$ cat src/rtl/cnn_pkg.sv
// cnn_pkg: state encoding and geometry helpers shared by the convolution sequencer.
package cnn_pkg;
    localparam logic [3:0] S_IDLE     = 4'd0;
    localparam logic [3:0] S_CLR      = 4'd1;
    localparam logic [3:0] S_LOAD_A   = 4'd2;
    localparam logic [3:0] S_LOAD_F   = 4'd3;
    localparam logic [3:0] S_MUL      = 4'd4;
    localparam logic [3:0] S_ADD      = 4'd5;
    localparam logic [3:0] S_STORE    = 4'd6;
    localparam logic [3:0] S_NEXT     = 4'd7;
    localparam logic [3:0] S_OUT_LD   = 4'd8;
    localparam logic [3:0] S_OUT_WAIT = 4'd9;
    localparam logic [3:0] S_DONE     = 4'd10;
    localparam int CW = 3;
    function automatic int os_f(int as, int fs, int str, int zp);
        return (as + 2 * zp - fs) / str + 1;
    endfunction
    function automatic int max3_f(int a, int b, int c);
        return a > b ? (a > c ? a : c) : (b > c ? b : c);
    endfunction
    function automatic int cw_f(int n);
        return n > 1 ? $clog2(n) : 1;
    endfunction
endpackage

$ cat src/rtl/cnn_conv_seq_if.sv
// cnn_conv_seq_if: job handshake, input/output streams and datapath strobes.
interface cnn_conv_seq_if;
    logic start, busy, done;
    logic in_valid, in_ready, out_valid, out_ready;
    logic dp_clr, dp_rclr, dp_cclr, dp_sftrclr, dp_sftcclr;
    logic dp_mull, dp_addl, dp_resultl, dp_outl, dp_l, dp_fl;
    logic dp_rl, dp_cl, dp_sftrl, dp_sftcl;
    modport master (
        output start, in_valid, out_ready,
        input  busy, done, in_ready, out_valid,
        input  dp_clr, dp_rclr, dp_cclr, dp_sftrclr, dp_sftcclr,
        input  dp_mull, dp_addl, dp_resultl, dp_outl, dp_l, dp_fl,
        input  dp_rl, dp_cl, dp_sftrl, dp_sftcl
    );
    modport slave (
        input  start, in_valid, out_ready,
        output busy, done, in_ready, out_valid,
        output dp_clr, dp_rclr, dp_cclr, dp_sftrclr, dp_sftcclr,
        output dp_mull, dp_addl, dp_resultl, dp_outl, dp_l, dp_fl,
        output dp_rl, dp_cl, dp_sftrl, dp_sftcl
    );
endinterface

$ cat src/rtl/cnn_idx2d.sv
// cnn_idx2d: row-major 2-D index counter that wraps to 0,0 after the last element.
module cnn_idx2d
    import cnn_pkg::*;
#(
    parameter int W = CW
) (
    input  logic         clk,
    input  logic         rst,
    input  logic [W-1:0] bound_i,
    input  logic         inc_i,
    input  logic         clr_i,
    output logic         last_c_o,
    output logic         last_o
);
    logic [W-1:0] r_q, r_d, c_q, c_d;
    assign last_c_o = c_q == bound_i - 1'b1;
    assign last_o   = last_c_o && r_q == bound_i - 1'b1;
    always_comb begin
        c_d = clr_i || (inc_i && last_c_o) ? '0 : inc_i ? c_q + 1'b1 : c_q;
        r_d = clr_i || (inc_i && last_o) ? '0 : inc_i && last_c_o ? r_q + 1'b1 : r_q;
    end
    always_ff @(posedge clk or posedge rst)
        if (rst) begin
            r_q <= '0;
            c_q <= '0;
        end else begin
            r_q <= r_d;
            c_q <= c_d;
        end
endmodule

$ cat src/rtl/cnn_conv_seq.sv
// cnn_conv_seq: load, window-step and unload sequencer for the single-MAC convolution datapath.
module cnn_conv_seq
    import cnn_pkg::*;
#(
    parameter int AS  = 6,
    parameter int FS  = 3,
    parameter int STR = 1,
    parameter int ZP  = 0
) (
    input logic           clk,
    input logic           rst,
    cnn_conv_seq_if.slave bus
);
    localparam int OS = os_f(AS, FS, STR, ZP);
    localparam int W  = cw_f(max3_f(AS, FS, OS));
    logic [3:0]   state_q, state_d;
    logic [W-1:0] bound;
    logic         ld_hs, out_hs, t_inc, t_clr, t_lc, t_last, w_inc, w_lc, w_last;
    assign ld_hs  = (state_q == S_LOAD_A || state_q == S_LOAD_F) && bus.in_valid;
    assign out_hs = state_q == S_OUT_WAIT && bus.out_ready;
    assign t_inc  = ld_hs || state_q == S_ADD || out_hs;
    assign t_clr  = state_q == S_CLR;
    assign w_inc  = state_q == S_NEXT;
    assign bound  = state_q == S_LOAD_A ? W'(AS)
                  : state_q inside {S_OUT_LD, S_OUT_WAIT} ? W'(OS) : W'(FS);
    // One index pair serves load, tap and unload phases; the bound follows the phase.
    cnn_idx2d #(.W(W)) u_tap (
        .clk(clk), .rst(rst), .bound_i(bound), .inc_i(t_inc), .clr_i(t_clr),
        .last_c_o(t_lc), .last_o(t_last)
    );
    cnn_idx2d #(.W(W)) u_win (
        .clk(clk), .rst(rst), .bound_i(W'(OS)), .inc_i(w_inc), .clr_i(t_clr),
        .last_c_o(w_lc), .last_o(w_last)
    );
    always_comb begin
        state_d = state_q;
        case (state_q)
            S_IDLE:     state_d = bus.start ? S_CLR : S_IDLE;
            S_CLR:      state_d = S_LOAD_A;
            S_LOAD_A:   state_d = ld_hs && t_last ? S_LOAD_F : S_LOAD_A;
            S_LOAD_F:   state_d = ld_hs && t_last ? S_MUL : S_LOAD_F;
            S_MUL:      state_d = S_ADD;
            S_ADD:      state_d = t_last ? S_STORE : S_MUL;
            S_STORE:    state_d = S_NEXT;
            S_NEXT:     state_d = w_last ? S_OUT_LD : S_MUL;
            S_OUT_LD:   state_d = S_OUT_WAIT;
            S_OUT_WAIT: state_d = out_hs ? (t_last ? S_DONE : S_OUT_LD) : S_OUT_WAIT;
            default:    state_d = S_IDLE;
        endcase
    end
    always_ff @(posedge clk or posedge rst)
        if (rst) state_q <= S_IDLE;
        else     state_q <= state_d;
    assign bus.busy       = state_q != S_IDLE;
    assign bus.done       = state_q == S_DONE;
    assign bus.in_ready   = state_q == S_LOAD_A || state_q == S_LOAD_F;
    assign bus.out_valid  = state_q == S_OUT_WAIT;
    assign bus.dp_l       = state_q == S_LOAD_A && bus.in_valid;
    assign bus.dp_fl      = state_q == S_LOAD_F && bus.in_valid;
    assign bus.dp_mull    = state_q == S_MUL;
    assign bus.dp_addl    = state_q == S_ADD;
    assign bus.dp_resultl = state_q == S_STORE;
    assign bus.dp_outl    = state_q == S_OUT_LD;
    assign bus.dp_clr     = t_clr || w_inc;
    assign bus.dp_cl      = t_inc && !t_lc;
    assign bus.dp_rl      = t_inc && t_lc && !t_last;
    assign bus.dp_cclr    = t_clr || (t_inc && t_lc);
    assign bus.dp_rclr    = t_clr || (t_inc && t_last);
    assign bus.dp_sftcl   = w_inc && !w_lc;
    assign bus.dp_sftrl   = w_inc && w_lc && !w_last;
    assign bus.dp_sftcclr = t_clr || (w_inc && w_lc);
    assign bus.dp_sftrclr = t_clr || (w_inc && w_last);
endmodule

$ cat src/flat_wrapper.sv
// flat-port wrapper written by rule: the top's interface ports become plain ports
module cnn_conv_seq_flat import cnn_pkg::*;
#(
    parameter int AS  = 6,
    parameter int FS  = 3,
    parameter int STR = 1,
    parameter int ZP  = 0
)
  (clk, rst, bus_start, bus_in_valid, bus_out_ready, bus_busy, bus_done, bus_in_ready, bus_out_valid, bus_dp_clr, bus_dp_rclr, bus_dp_cclr, bus_dp_sftrclr, bus_dp_sftcclr, bus_dp_mull, bus_dp_addl, bus_dp_resultl, bus_dp_outl, bus_dp_l, bus_dp_fl, bus_dp_rl, bus_dp_cl, bus_dp_sftrl, bus_dp_sftcl);
  cnn_conv_seq_if bus_i ();
  input logic clk;
  input logic rst;
  input wire logic [$bits(bus_i.start)-1:0] bus_start;
  input wire logic [$bits(bus_i.in_valid)-1:0] bus_in_valid;
  input wire logic [$bits(bus_i.out_ready)-1:0] bus_out_ready;
  output wire logic [$bits(bus_i.busy)-1:0] bus_busy;
  output wire logic [$bits(bus_i.done)-1:0] bus_done;
  output wire logic [$bits(bus_i.in_ready)-1:0] bus_in_ready;
  output wire logic [$bits(bus_i.out_valid)-1:0] bus_out_valid;
  output wire logic [$bits(bus_i.dp_clr)-1:0] bus_dp_clr;
  output wire logic [$bits(bus_i.dp_rclr)-1:0] bus_dp_rclr;
  output wire logic [$bits(bus_i.dp_cclr)-1:0] bus_dp_cclr;
  output wire logic [$bits(bus_i.dp_sftrclr)-1:0] bus_dp_sftrclr;
  output wire logic [$bits(bus_i.dp_sftcclr)-1:0] bus_dp_sftcclr;
  output wire logic [$bits(bus_i.dp_mull)-1:0] bus_dp_mull;
  output wire logic [$bits(bus_i.dp_addl)-1:0] bus_dp_addl;
  output wire logic [$bits(bus_i.dp_resultl)-1:0] bus_dp_resultl;
  output wire logic [$bits(bus_i.dp_outl)-1:0] bus_dp_outl;
  output wire logic [$bits(bus_i.dp_l)-1:0] bus_dp_l;
  output wire logic [$bits(bus_i.dp_fl)-1:0] bus_dp_fl;
  output wire logic [$bits(bus_i.dp_rl)-1:0] bus_dp_rl;
  output wire logic [$bits(bus_i.dp_cl)-1:0] bus_dp_cl;
  output wire logic [$bits(bus_i.dp_sftrl)-1:0] bus_dp_sftrl;
  output wire logic [$bits(bus_i.dp_sftcl)-1:0] bus_dp_sftcl;
  assign bus_i.start = bus_start;
  assign bus_i.in_valid = bus_in_valid;
  assign bus_i.out_ready = bus_out_ready;
  assign bus_busy = bus_i.busy;
  assign bus_done = bus_i.done;
  assign bus_in_ready = bus_i.in_ready;
  assign bus_out_valid = bus_i.out_valid;
  assign bus_dp_clr = bus_i.dp_clr;
  assign bus_dp_rclr = bus_i.dp_rclr;
  assign bus_dp_cclr = bus_i.dp_cclr;
  assign bus_dp_sftrclr = bus_i.dp_sftrclr;
  assign bus_dp_sftcclr = bus_i.dp_sftcclr;
  assign bus_dp_mull = bus_i.dp_mull;
  assign bus_dp_addl = bus_i.dp_addl;
  assign bus_dp_resultl = bus_i.dp_resultl;
  assign bus_dp_outl = bus_i.dp_outl;
  assign bus_dp_l = bus_i.dp_l;
  assign bus_dp_fl = bus_i.dp_fl;
  assign bus_dp_rl = bus_i.dp_rl;
  assign bus_dp_cl = bus_i.dp_cl;
  assign bus_dp_sftrl = bus_i.dp_sftrl;
  assign bus_dp_sftcl = bus_i.dp_sftcl;
  cnn_conv_seq #(.AS(AS), .FS(FS), .STR(STR), .ZP(ZP)) u_core (.clk(clk), .rst(rst), .bus(bus_i));
endmodule
$ cat config.mk
export PLATFORM = asap7
export DESIGN_NAME = cnn_conv_seq_flat
export DESIGN_NICKNAME = d
export VERILOG_FILES = /design/src/rtl/cnn_pkg.sv /design/src/rtl/cnn_conv_seq_if.sv /design/src/rtl/cnn_idx2d.sv /design/src/rtl/cnn_conv_seq.sv /design/src/flat_wrapper.sv
export SDC_FILE = /design/constraint.sdc
export NUM_CORES = 1
export LEC_CHECK = 0
export BUFFER_PORTS_ARGS = -buffer_cell BUFx4_ASAP7_75t_R
export CAP_MARGIN = 10
export CORE_MARGIN = 0.5
export CORE_UTILIZATION = 35
export CORNER = TC
export CTS_BUF_LIST = BUFx2_ASAP7_75t_R
export DETAILED_ROUTE_END_ITERATION = 7
export PLACE_DENSITY = 0.53
export SYNTH_ARGS = -nofsm -noshare
export SYNTH_HDL_FRONTEND = slang
export SYNTH_SLANG_ARGS = --single-unit
$ cat constraint.sdc
# times in ps, capacitances in fF
create_clock -name clk -period 300 [get_ports clk]
set_input_delay 15 -clock clk [delete_from_list [all_inputs] [get_ports clk]]
set_output_delay 15 -clock clk [all_outputs]
set_load 1 [all_outputs]
==> results of run 1 <==
worst paths after layout:
kind	to	slack, ps
min in group clk	u_core.state_q[1]	32
max in group asynchronous	u_core.u_tap.c_q[0]	267
hold reg to reg	u_core.u_win.c_q[2]	66
hold / removal	u_core.u_win.c_q[1]	6
setup reg to reg	u_core.state_q[2]	-2
setup / recovery	bus_dp_rclr	-25
metrics by stage:
stage	instances	cell area, sq um
floorplan	157	18.7
global placement	241	23.3
detailed placement	241	23.3
CTS	264	25.8
global route	265	26.2
finish	265	26.2
registers in the layout (all words and copies together) (netlist names):
name / count
u_core.u_tap.c_q: 3
u_core.u_win.c_q: 3
u_core.u_win.r_q: 3
u_core.state_q: 4
u_core.u_tap.r_q: 3
Yosys cell counts (all sizes together):
library cell and number:
INV 15, DFFASRHQN 16, NOR3 1, AOI211 1, TIEHI 1, AO31 1
XOR2 2, AO21 13, OR5 2, AOI21 4, AOI221 1, AO221 1
OAI21 7, OR3 10, OR2 3, NOR2 10, AND4 4, BUF 7
AO32 3, NAND2 6, OR4 3, OA21 2, OA33 1, AND3 14
AND2 14
final cells by class:
type                       count  area, sq um
multi-input combinational    103         10.7
tie                           16        0.700
clock buffer                   3        0.219
timing repair buffer          59         6.12
clock inverter                 1       0.0583
sequential                    16         6.07
tap                           52         1.52
fill                         289         23.9
inverter                      15        0.744
logic make-up (layout without fill, tap and decap cells):
| kind of cell | Yosys count | after routing | share of synthesized area, % |
|---|---|---|---|
| AO/OA/AOI/OAI | 34 | 34 | 21.6 |
| XOR/XNOR | 2 | 2 | 1.77 |
| buffers and inverters | 22 | 78 | 8.06 |
| flip-flops | 16 | 16 | 33.5 |
| other | 1 | 16 | 0.242 |
| AND/OR/NAND/NOR | 67 | 67 | 34.8 |
layer usage:
layer / part of all wire (%) / track usage [%] / routed length [um] / vias up
M7: 0 / 0 / 0 / -
M2: 40 / 18.1 / 163 / 857
M4: 6.9 / 1.29 / 28 / 17
M6: 0 / 0 / 0 / 0
M1: - / - / - / 622
M5: 2.0 / 1.74 / 8 / 0
M3: 50 / 16.7 / 203 / 83
where the power goes:
part	leakage, nW	internal [W]	switching [W]
Combinational	22.6	0.000187	0.000145
Sequential	2.55	0.0000738	0.0000190
Clock	0.256	0.0000112	0.0000217
critical path: stages, from the launching register on:
cell	delay, ps
DFFASRHQNx1	86
NAND2x2	16
OR5x1	45
OA21x2	21
AO221x1	38
BUFx3	24
OAI21x1	14
BUFx4f	19
repair_timing:
| item | in CTS | in global routing |
|---|---|---|
| resized for setup | 18 | 8 |
| setup buffers | 19 | 2 |
| hold buffers | 0 | 0 |
| pin swaps | 16 | 13 |
| setup endpoints to repair | 8 | 16 |
==> summary.md, run 1 <==
| Metric | Value |
|---|---|
| Critical Path AT | 310 ps |
| Rel. slew slack | ~56% |
| Peak VDD IR | 3.14 mV |
| Port bufs | 23 |
| Element type at the critical path end | output pin |
| Longest Clk Path Bufs | 2 |
| Hold WC Path Type | input port to async pin |
| Synth warn | 1 |
| WHS | approximately 5.9 ps |
| H-tree depth | 1 |
| Worst-Margin Slew | about 140 ps |
| Worst r2r src | u_core.state_q[2] |
| Count of max-cap constraint violations | 0 |
| Number of global-route vias before repair | 1469 |
| Mean Syn Cell Area | 0.127 sq um |
| Die Y-Extent | 8.19 um |
| Vias per cell | 5.96 |
| Failing checks | negative setup slack |
| DR pass1 iterations | 3 |
| Residual DRC count | 0 |
| Fin crit period | 325 ps |
| Total grt overflow | 0 |
| Final WL | 403 um |
| Commonest non-fill, non-tap cell in the layout | BUFx3 |
| Synth area leader | DFFASRHQNx1 |
| WL/cell | around 1.5 um |
| Syn Std Cell Area | roughly 18 sq um |
| CP Class | flop to output pin |
| Total CTS buffers | 3 |
| Static Leak | around 25 nW |
| Largest net degree at the start of global routing | 17 |
| Finished Core Util | around 52% |
| Max Slew Vio Count | 0 |
| Antenna fix cells | 0 |
| Placement Rows | 26 |
| Fraction of layout cells with a size suffix above 1 | 47.9% |
| P per Cell Area | 17500 mW/mm^2 |
| Seq/Total Area, Yosys | 33.5% |
| Achievable frequency | roughly 3100 MHz |
| First-pass GRT wire length | 664 um |
| Drt first-iter violations | 25 |
| DP Worst Slack | -0.251 ps |
| Netlist cell types | 35 |
| Placer Congestion | between 0.5 and 0.6 |
| Synth Instances | between 100 and 150 |
| Tcrit/Tclk final | 108% |
| Critical path fanouts, max | 5 |
| Final setup viols | 6 |
| Crit. Startpoint | u_core.state_q[2] |
| Reg clk slew, reported paths | 31 ps |
| DR vias | 1579 |
| Clock sink count | 16 |
| Power Total | 0.000458 W |
| I/O pins | 24 |
| Outcome | finished, violations left |
| Clk Latency, worst-skew pair | roughly 45 ps |
| Initial Util | 36.2% |
| Skew final | 3.67 ps |
| Core box area | ~50 sq um |
| Antenna-violating nets left | 0 |
| CTS tree | done |
| Final WS setup | -24.6 ps |
| Cells on worst reg2reg path | 9 |
| HPWL Detailed | 302 um |
| Die Wd | approximately 8.2 um |
| Die footprint | 67.1 sq um |
| Yosys top cell area share | 33.5% |
| CP startpoint kind | flop |
| # nets final | 219 |
| Final Hold Viols | 0 |
| Clock root buffer | BUFx2 |
| Synth area leaders | DFFASRHQNx1, AND3x1, AND2x2 |
| Setup TNS | -85.3 ps |
| Unrepaired setup endpoints after global routing | true |
| Most frequent cells in the layout | BUFx3, DFFASRHQNx1, TIEHIx1 |
| Layout area overhead | 44.6% |
| GRT Overall Usage | around 7.8% |
| Worst Path Required | 285 ps |
| Post-synthesis register bit count | 16 |
Note: power is estimated with default switching activity, not from simulation.
==> run 2: changes to the inputs <==
--- a/config.mk
+++ b/config.mk
@@ -12,7 +12,7 @@
 export CORNER = TC
 export CTS_BUF_LIST = BUFx2_ASAP7_75t_R
 export DETAILED_ROUTE_END_ITERATION = 7
-export PLACE_DENSITY = 0.53
+export PLACE_DENSITY = 0.55
 export SYNTH_ARGS = -nofsm -noshare
 export SYNTH_HDL_FRONTEND = slang
 export SYNTH_SLANG_ARGS = --single-unit
==> constraint.sdc (replaced) <==
# times in ps, capacitances in fF
create_clock -name clk -period 285 [get_ports clk]
set_input_delay 14.25 -clock clk [delete_from_list [all_inputs] [get_ports clk]]
set_output_delay 14.25 -clock clk [all_outputs]
set_load 1 [all_outputs]
==> summary.md, run 2 (synthesis gave the netlist of run 1 again) <==
| Metric | Value |
|---|---|
| Fraction of layout cells with a size suffix above 1 | 49.8% |
| Port bufs | 23 |
| Sequential share of power | 20.1% |
| Achievable frequency | 3080 MHz |
| Unrepaired setup endpoints after global routing | true |
| Element type at the critical path end | output pin |
| Layout area overhead | 50.7% |
| DR pass1 iterations | 2 |
| Clock root buffer | BUFx2 |
| Critical path fanouts, max | 7 |
| Final WS setup | -39.9 ps |
| Number of global-route vias before repair | 1533 |
| Most frequent cells in the layout | BUFx3, BUFx6f, DFFASRHQNx1, TIEHIx1, AND3x1 |
| Sw frac | 40.5% |
| CP startpoint kind | flop |
| P per Cell Area | 18000 mW/mm^2 |
| Core box area | 50.0 sq um |
| # nets final | 227 |
| Largest register FFs | 4 |
| Static Leak | 28.1 nW |
| Fin crit period | around 320 ps |
| First-pass GRT wire length | 681 um |
| DR vias | 1585 |
| Vias per cell | a little under 6 |
| Max Slew Vio Count | 0 |
| Commonest non-fill, non-tap cell in the layout | BUFx3 |
| GRT Overall Usage | approximately 8.0% |
| Reg clk slew, reported paths | between 30 and 40 ps |
| Peak VDD IR | 3.59 mV |
| Total grt overflow | 0 |
| Final setup viols | 17 |
| Outcome | finished, violations left |
| Placement Rows | 26 |
| Sw Pwr | 0.000199 W |
| CP Class | flop to output pin |
| Filler cells | 258 |
| Failing checks | negative setup slack |
| Antenna-violating nets left | 0 |
| HPWL Detailed | 299 um |
| Worst-Margin Slew | 142 ps |
| Initial Util | 36.2% |
| Clock sink count | 16 |
| Setup TNS | -238 ps |
| Clk Latency, worst-skew pair | 45 ps |
| Tcrit/Tclk final | 114% |
| Drt first-iter violations | 15 |
| Die Wd | 8.19 um |
| Skew final | 4.48 ps |
| Die footprint | 67.1 sq um |
| I/O pins | 24 |
| Worst Path Required | 271 ps |
| Final WL | 418 um |
| Clock Power Share | 7.1% |
| Rel. slew slack | 55.6% |
| Placer Congestion | 0.506 |
| Pint | 0.000292 W |
| Logic pwr share | roughly 73% |
| WL/cell | 1.53 um |
| Longest Clk Path Bufs | 2 |
| Final Hold Viols | 0 |
| Hold WC Path Type | input port to async pin |
| Finished Core Util | 54.5% |
| H-tree depth | 1 |
| Antenna fix cells | 0 |
| CTS tree | done |
| Largest net degree at the start of global routing | 17 |
| Count of max-cap constraint violations | 0 |
| Die Y-Extent | 8.19 um |
| Critical Path AT | 311 ps |
| Top reg by flops | u_core.state_q |
| Total CTS buffers | 3 |
| Residual DRC count | 0 |
==> run 2: path summary, 6_finish.rpt <==
kind                                           from                  end  slack, ps  depth (start not counted)
max in group asynchronous                       rst  u_core.u_win.r_q[0]        252                          2
worst min-delay path                            rst  u_core.u_tap.r_q[1]          5                          2
worst max-delay path              u_core.state_q[1]          bus_dp_cclr        -40                          7
min in group clk                      bus_out_ready    u_core.state_q[1]         31                          5
worst min register to register  u_core.u_win.c_q[2]  u_core.u_win.c_q[2]         63                          2
worst max register to register    u_core.state_q[1]  u_core.u_tap.c_q[1]        -11                          7
==> run 2: stage by stage <==
stage	worst slack (ps)	hold WS, ps	power, W	cell area, sq um	cells
2_1_floorplan	2.36	25.6	0.000301	18.7	157
3_3_place_gp	0.138	60.0	0.000382	23.9	246
3_5_place_dp	-4.03	59.3	0.000385	23.9	246
4_1_cts	-38.2	4.80	0.000469	26.4	267
5_1_grt	-51.2	6.02	0.000508	27.3	273
6_report	-39.9	5.15	0.000491	27.3	273
==> run 2: repair_timing <==
action / in CTS / in global routing
setup endpoints to repair: 10 / 20
resized for setup: 26 / 13
hold buffers: 0 / 0
setup buffers: 17 / 9
pin swaps: 14 / 16
==> run 2: power groups by stage <==
stage / clock network [W] / logic (W) / registers, W
floorplan: 0 / 0.000201 / 0.000100
global placement: 0 / 0.000283 / 0.0000996
detailed placement: 0 / 0.000285 / 0.000100
CTS: 0.0000356 / 0.000335 / 0.0000987
global route: 0.0000370 / 0.000371 / 0.000100
finish: 0.0000349 / 0.000358 / 0.0000987
==> run 2: area by class of cell <==
| class | instances | area [sq um] | share of cell area (%) |
|---|---|---|---|
| Multi-Input combinational cell | 103 | 10.8 | 39.6 |
| Inverter | 15 | 0.744 | 2.73 |
| Timing Repair Buffer | 67 | 7.16 | 26.3 |
| Sequential cell | 16 | 6.07 | 22.2 |
| Tie cell | 16 | 0.700 | 2.57 |
| Tap cell | 52 | 1.52 | 5.56 |
| Clock buffer | 3 | 0.219 | 0.802 |
| Clock inverter | 1 | 0.0583 | 0.214 |
==> run 2: metal layers <==
| layer | global-route usage, % | routed length (um) | vias to the layer above |
|---|---|---|---|
| M2 | 18.1 | 161 | 851 |
| M1 | - | - | 638 |
| M4 | 1.79 | 29 | 15 |
| M6 | 0 | 0 | 0 |
| M7 | 0 | 0 | - |
| M5 | 2.00 | 8 | 0 |
| M3 | 16.7 | 218 | 81 |
==> run 2: critical path, cell delays in order, from the launching register on <==
cell	delay, ps
DFFASRHQNx1	77
INVx1	21
AND4x2	52
OR3x2	29
AO221x1	33
AND2x2	25
INVx1	10
BUFx4f	18
==> run 3: changes to the inputs <==
--- a/config.mk
+++ b/config.mk
@@ -12,7 +12,6 @@
 export CORNER = TC
 export CTS_BUF_LIST = BUFx2_ASAP7_75t_R
 export DETAILED_ROUTE_END_ITERATION = 7
-export PLACE_DENSITY = 0.55
 export SYNTH_ARGS = -nofsm -noshare
 export SYNTH_HDL_FRONTEND = slang
 export SYNTH_SLANG_ARGS = --single-unit
==> constraint.sdc (replaced) <==
# times in ps, capacitances in fF
create_clock -name clk -period 270 [get_ports clk]
set_input_delay 13.5 -clock clk [delete_from_list [all_inputs] [get_ports clk]]
set_output_delay 13.5 -clock clk [all_outputs]
set_load 1 [all_outputs]
==> summary.md, run 3 (synthesis gave the netlist of run 1 again) <==
| Metric | Value |
|---|---|
| GRT Overall Usage | 8.15% |
| Largest register FFs | 4 |
| Total CTS buffers | 3 |
| DR pass1 iterations | 3 |
| HPWL Detailed | 323 um |
| Critical Path AT | 309 ps |
| Worst Path Required | 257 ps |
| DR vias | 1624 |
| I/O pins | 24 |
| CP Class | flop to output pin |
| CP startpoint kind | flop |
| Achievable frequency | 3100 MHz |
| DP Worst Slack | -12.2 ps |
| Final cell count without fillers | 278 |
| WHS | 4.21 ps |
| Die Wd | 8.19 um |
| Static Leak | 29.8 nW |
| Fraction of layout cells with a size suffix above 1 | 52.7% |
| Count of max-cap constraint violations | 0 |
| Outcome | finished, violations left |
| Final WS setup | -52.7 ps |
| Peak VDD IR | 4.11 mV |
| Reg clk slew, reported paths | 31 ps |
| Die Y-Extent | 8.19 um |
| H-tree depth | 1 |
| Layout area overhead | 55.3% |
| Residual DRC count | 0 |
| Max Slew Vio Count | 0 |
| Sum of routed wire segments on M2 | 160 um |
| Rel. slew slack | 56.3% |
| Fin crit period | 323 ps |
| Clk Latency, worst-skew pair | 45 ps |
| CTS tree | done |
| Critical path fanouts, max | 7 |
| Clock root buffer | BUFx2 |
| Element type at the critical path end | output pin |
| DR WL M4 | 30 um |
| Antenna-violating nets left | 0 |
| Final WL | 418 um |
| DP Cell Count | roughly 260 |
| Longest Clk Path Bufs | 2 |
| Worst-Margin Slew | roughly 140 ps |
| CTS Hold Bufs | 0 |
| Drt first-iter violations | 46 |
| WL/cell | 1.50 um |
| Clock sink count | 16 |
| Placement Rows | 26 |
| Most frequent cells in the layout | BUFx3, BUFx6f, DFFASRHQNx1, TIEHIx1, AND3x1 |
| Largest net degree at the start of global routing | 17 |
| Port bufs | 23 |
| Skew final | a little under 4 ps |
| Final setup viols | 25 |
| Unrepaired setup endpoints after global routing | true |
| Vias per cell | 5.84 |
| # nets final | approximately 230 |
| Final Hold Viols | 0 |
| Hold WC Path Type | input port to async pin |
| Number of global-route vias before repair | 1558 |
| Total grt overflow | 0 |
| M3 WL post-DR | 219 um |
| Antenna fix cells | 0 |
| Power Total | 0.000549 W |
| Commonest non-fill, non-tap cell in the layout | BUFx3 |
| Failing checks | negative setup slack |
| Setup TNS | -628 ps |
| Top reg by flops | u_core.state_q |
| Core box area | 50.0 sq um |
| Die footprint | 67.1 sq um |
| Tcrit/Tclk final | 120% |
| Initial Util | 36.2% |
| P per Cell Area | between 15000 and 20000 mW/mm^2 |
| First-pass GRT wire length | 694 um |
| Placer Congestion | 0.503 |
==> run 3: final timing paths <==
check	from	end	slack [ps]	cells past startpoint
setup / recovery	u_core.state_q[1]	bus_dp_rl	-53	7
hold / removal	rst	u_core.u_tap.r_q[2]	4	2
setup reg to reg	u_core.state_q[1]	u_core.u_win.c_q[1]	-28	8
max in group asynchronous	rst	u_core.state_q[3]	238	2
hold reg to reg	u_core.u_win.c_q[2]	u_core.u_win.c_q[2]	64	2
min in group clk	bus_out_ready	u_core.state_q[1]	29	5
==> run 3: per-stage QoR <==
stage	util (%)	instance area [sq um]
after floorplan	-	18.9
after global placement	49.7	24.9
after detailed placement	49.7	24.9
after CTS	54.6	27.3
after global routing	56.1	28.1
final	56.1	28.1
==> run 3: cell type report <==
type,instances,area [sq um]
fillers,266,21.9
multi-input cells,103,10.9
repair buffers,72,7.81
flip-flops and latches,16,6.07
well taps,52,1.52
inverters,15,0.802
tie cells,16,0.700
clock buffers,3,0.219
clock inverters,1,0.0583
==> run 3: where the power goes <==
group | switching, W | internal (W) | total, W
Combinational | 0.000176 | 0.000237 | 0.000414
Clock | 0.0000239 | 0.0000125 | 0.0000363
Sequential | 0.0000171 | 0.0000820 | 0.0000991
Total | 0.000217 | 0.000332 | 0.000549
==> run 3: routing by layer <==
layer / vias up / global-route usage (%) / part of all wire, %
M3: 76 / 17.5 / 52
M1: 648 / - / -
M6: 0 / 0 / 0
M2: 885 / 18.3 / 38
M5: 0 / 2.00 / 1.9
M7: - / 0 / 0
M4: 15 / 1.48 / 7.2
==> run 3: timing repair <==
item / in CTS / in global routing
resized for setup: 33 / 11
setup buffers: 14 / 8
setup endpoints to repair: 24 / 32
pin swaps: 19 / 18
endpoints found under the hold margin: 0 / 0
==> run 3: critical path: stages, from the launching register on <==
cell,delay [ps]
DFFASRHQNx1,83
INVx2,16
AND4x2,48
OA21x2,33
BUFx6f,19
AOI221x1,18
AND2x4,29
BUFx6f,16
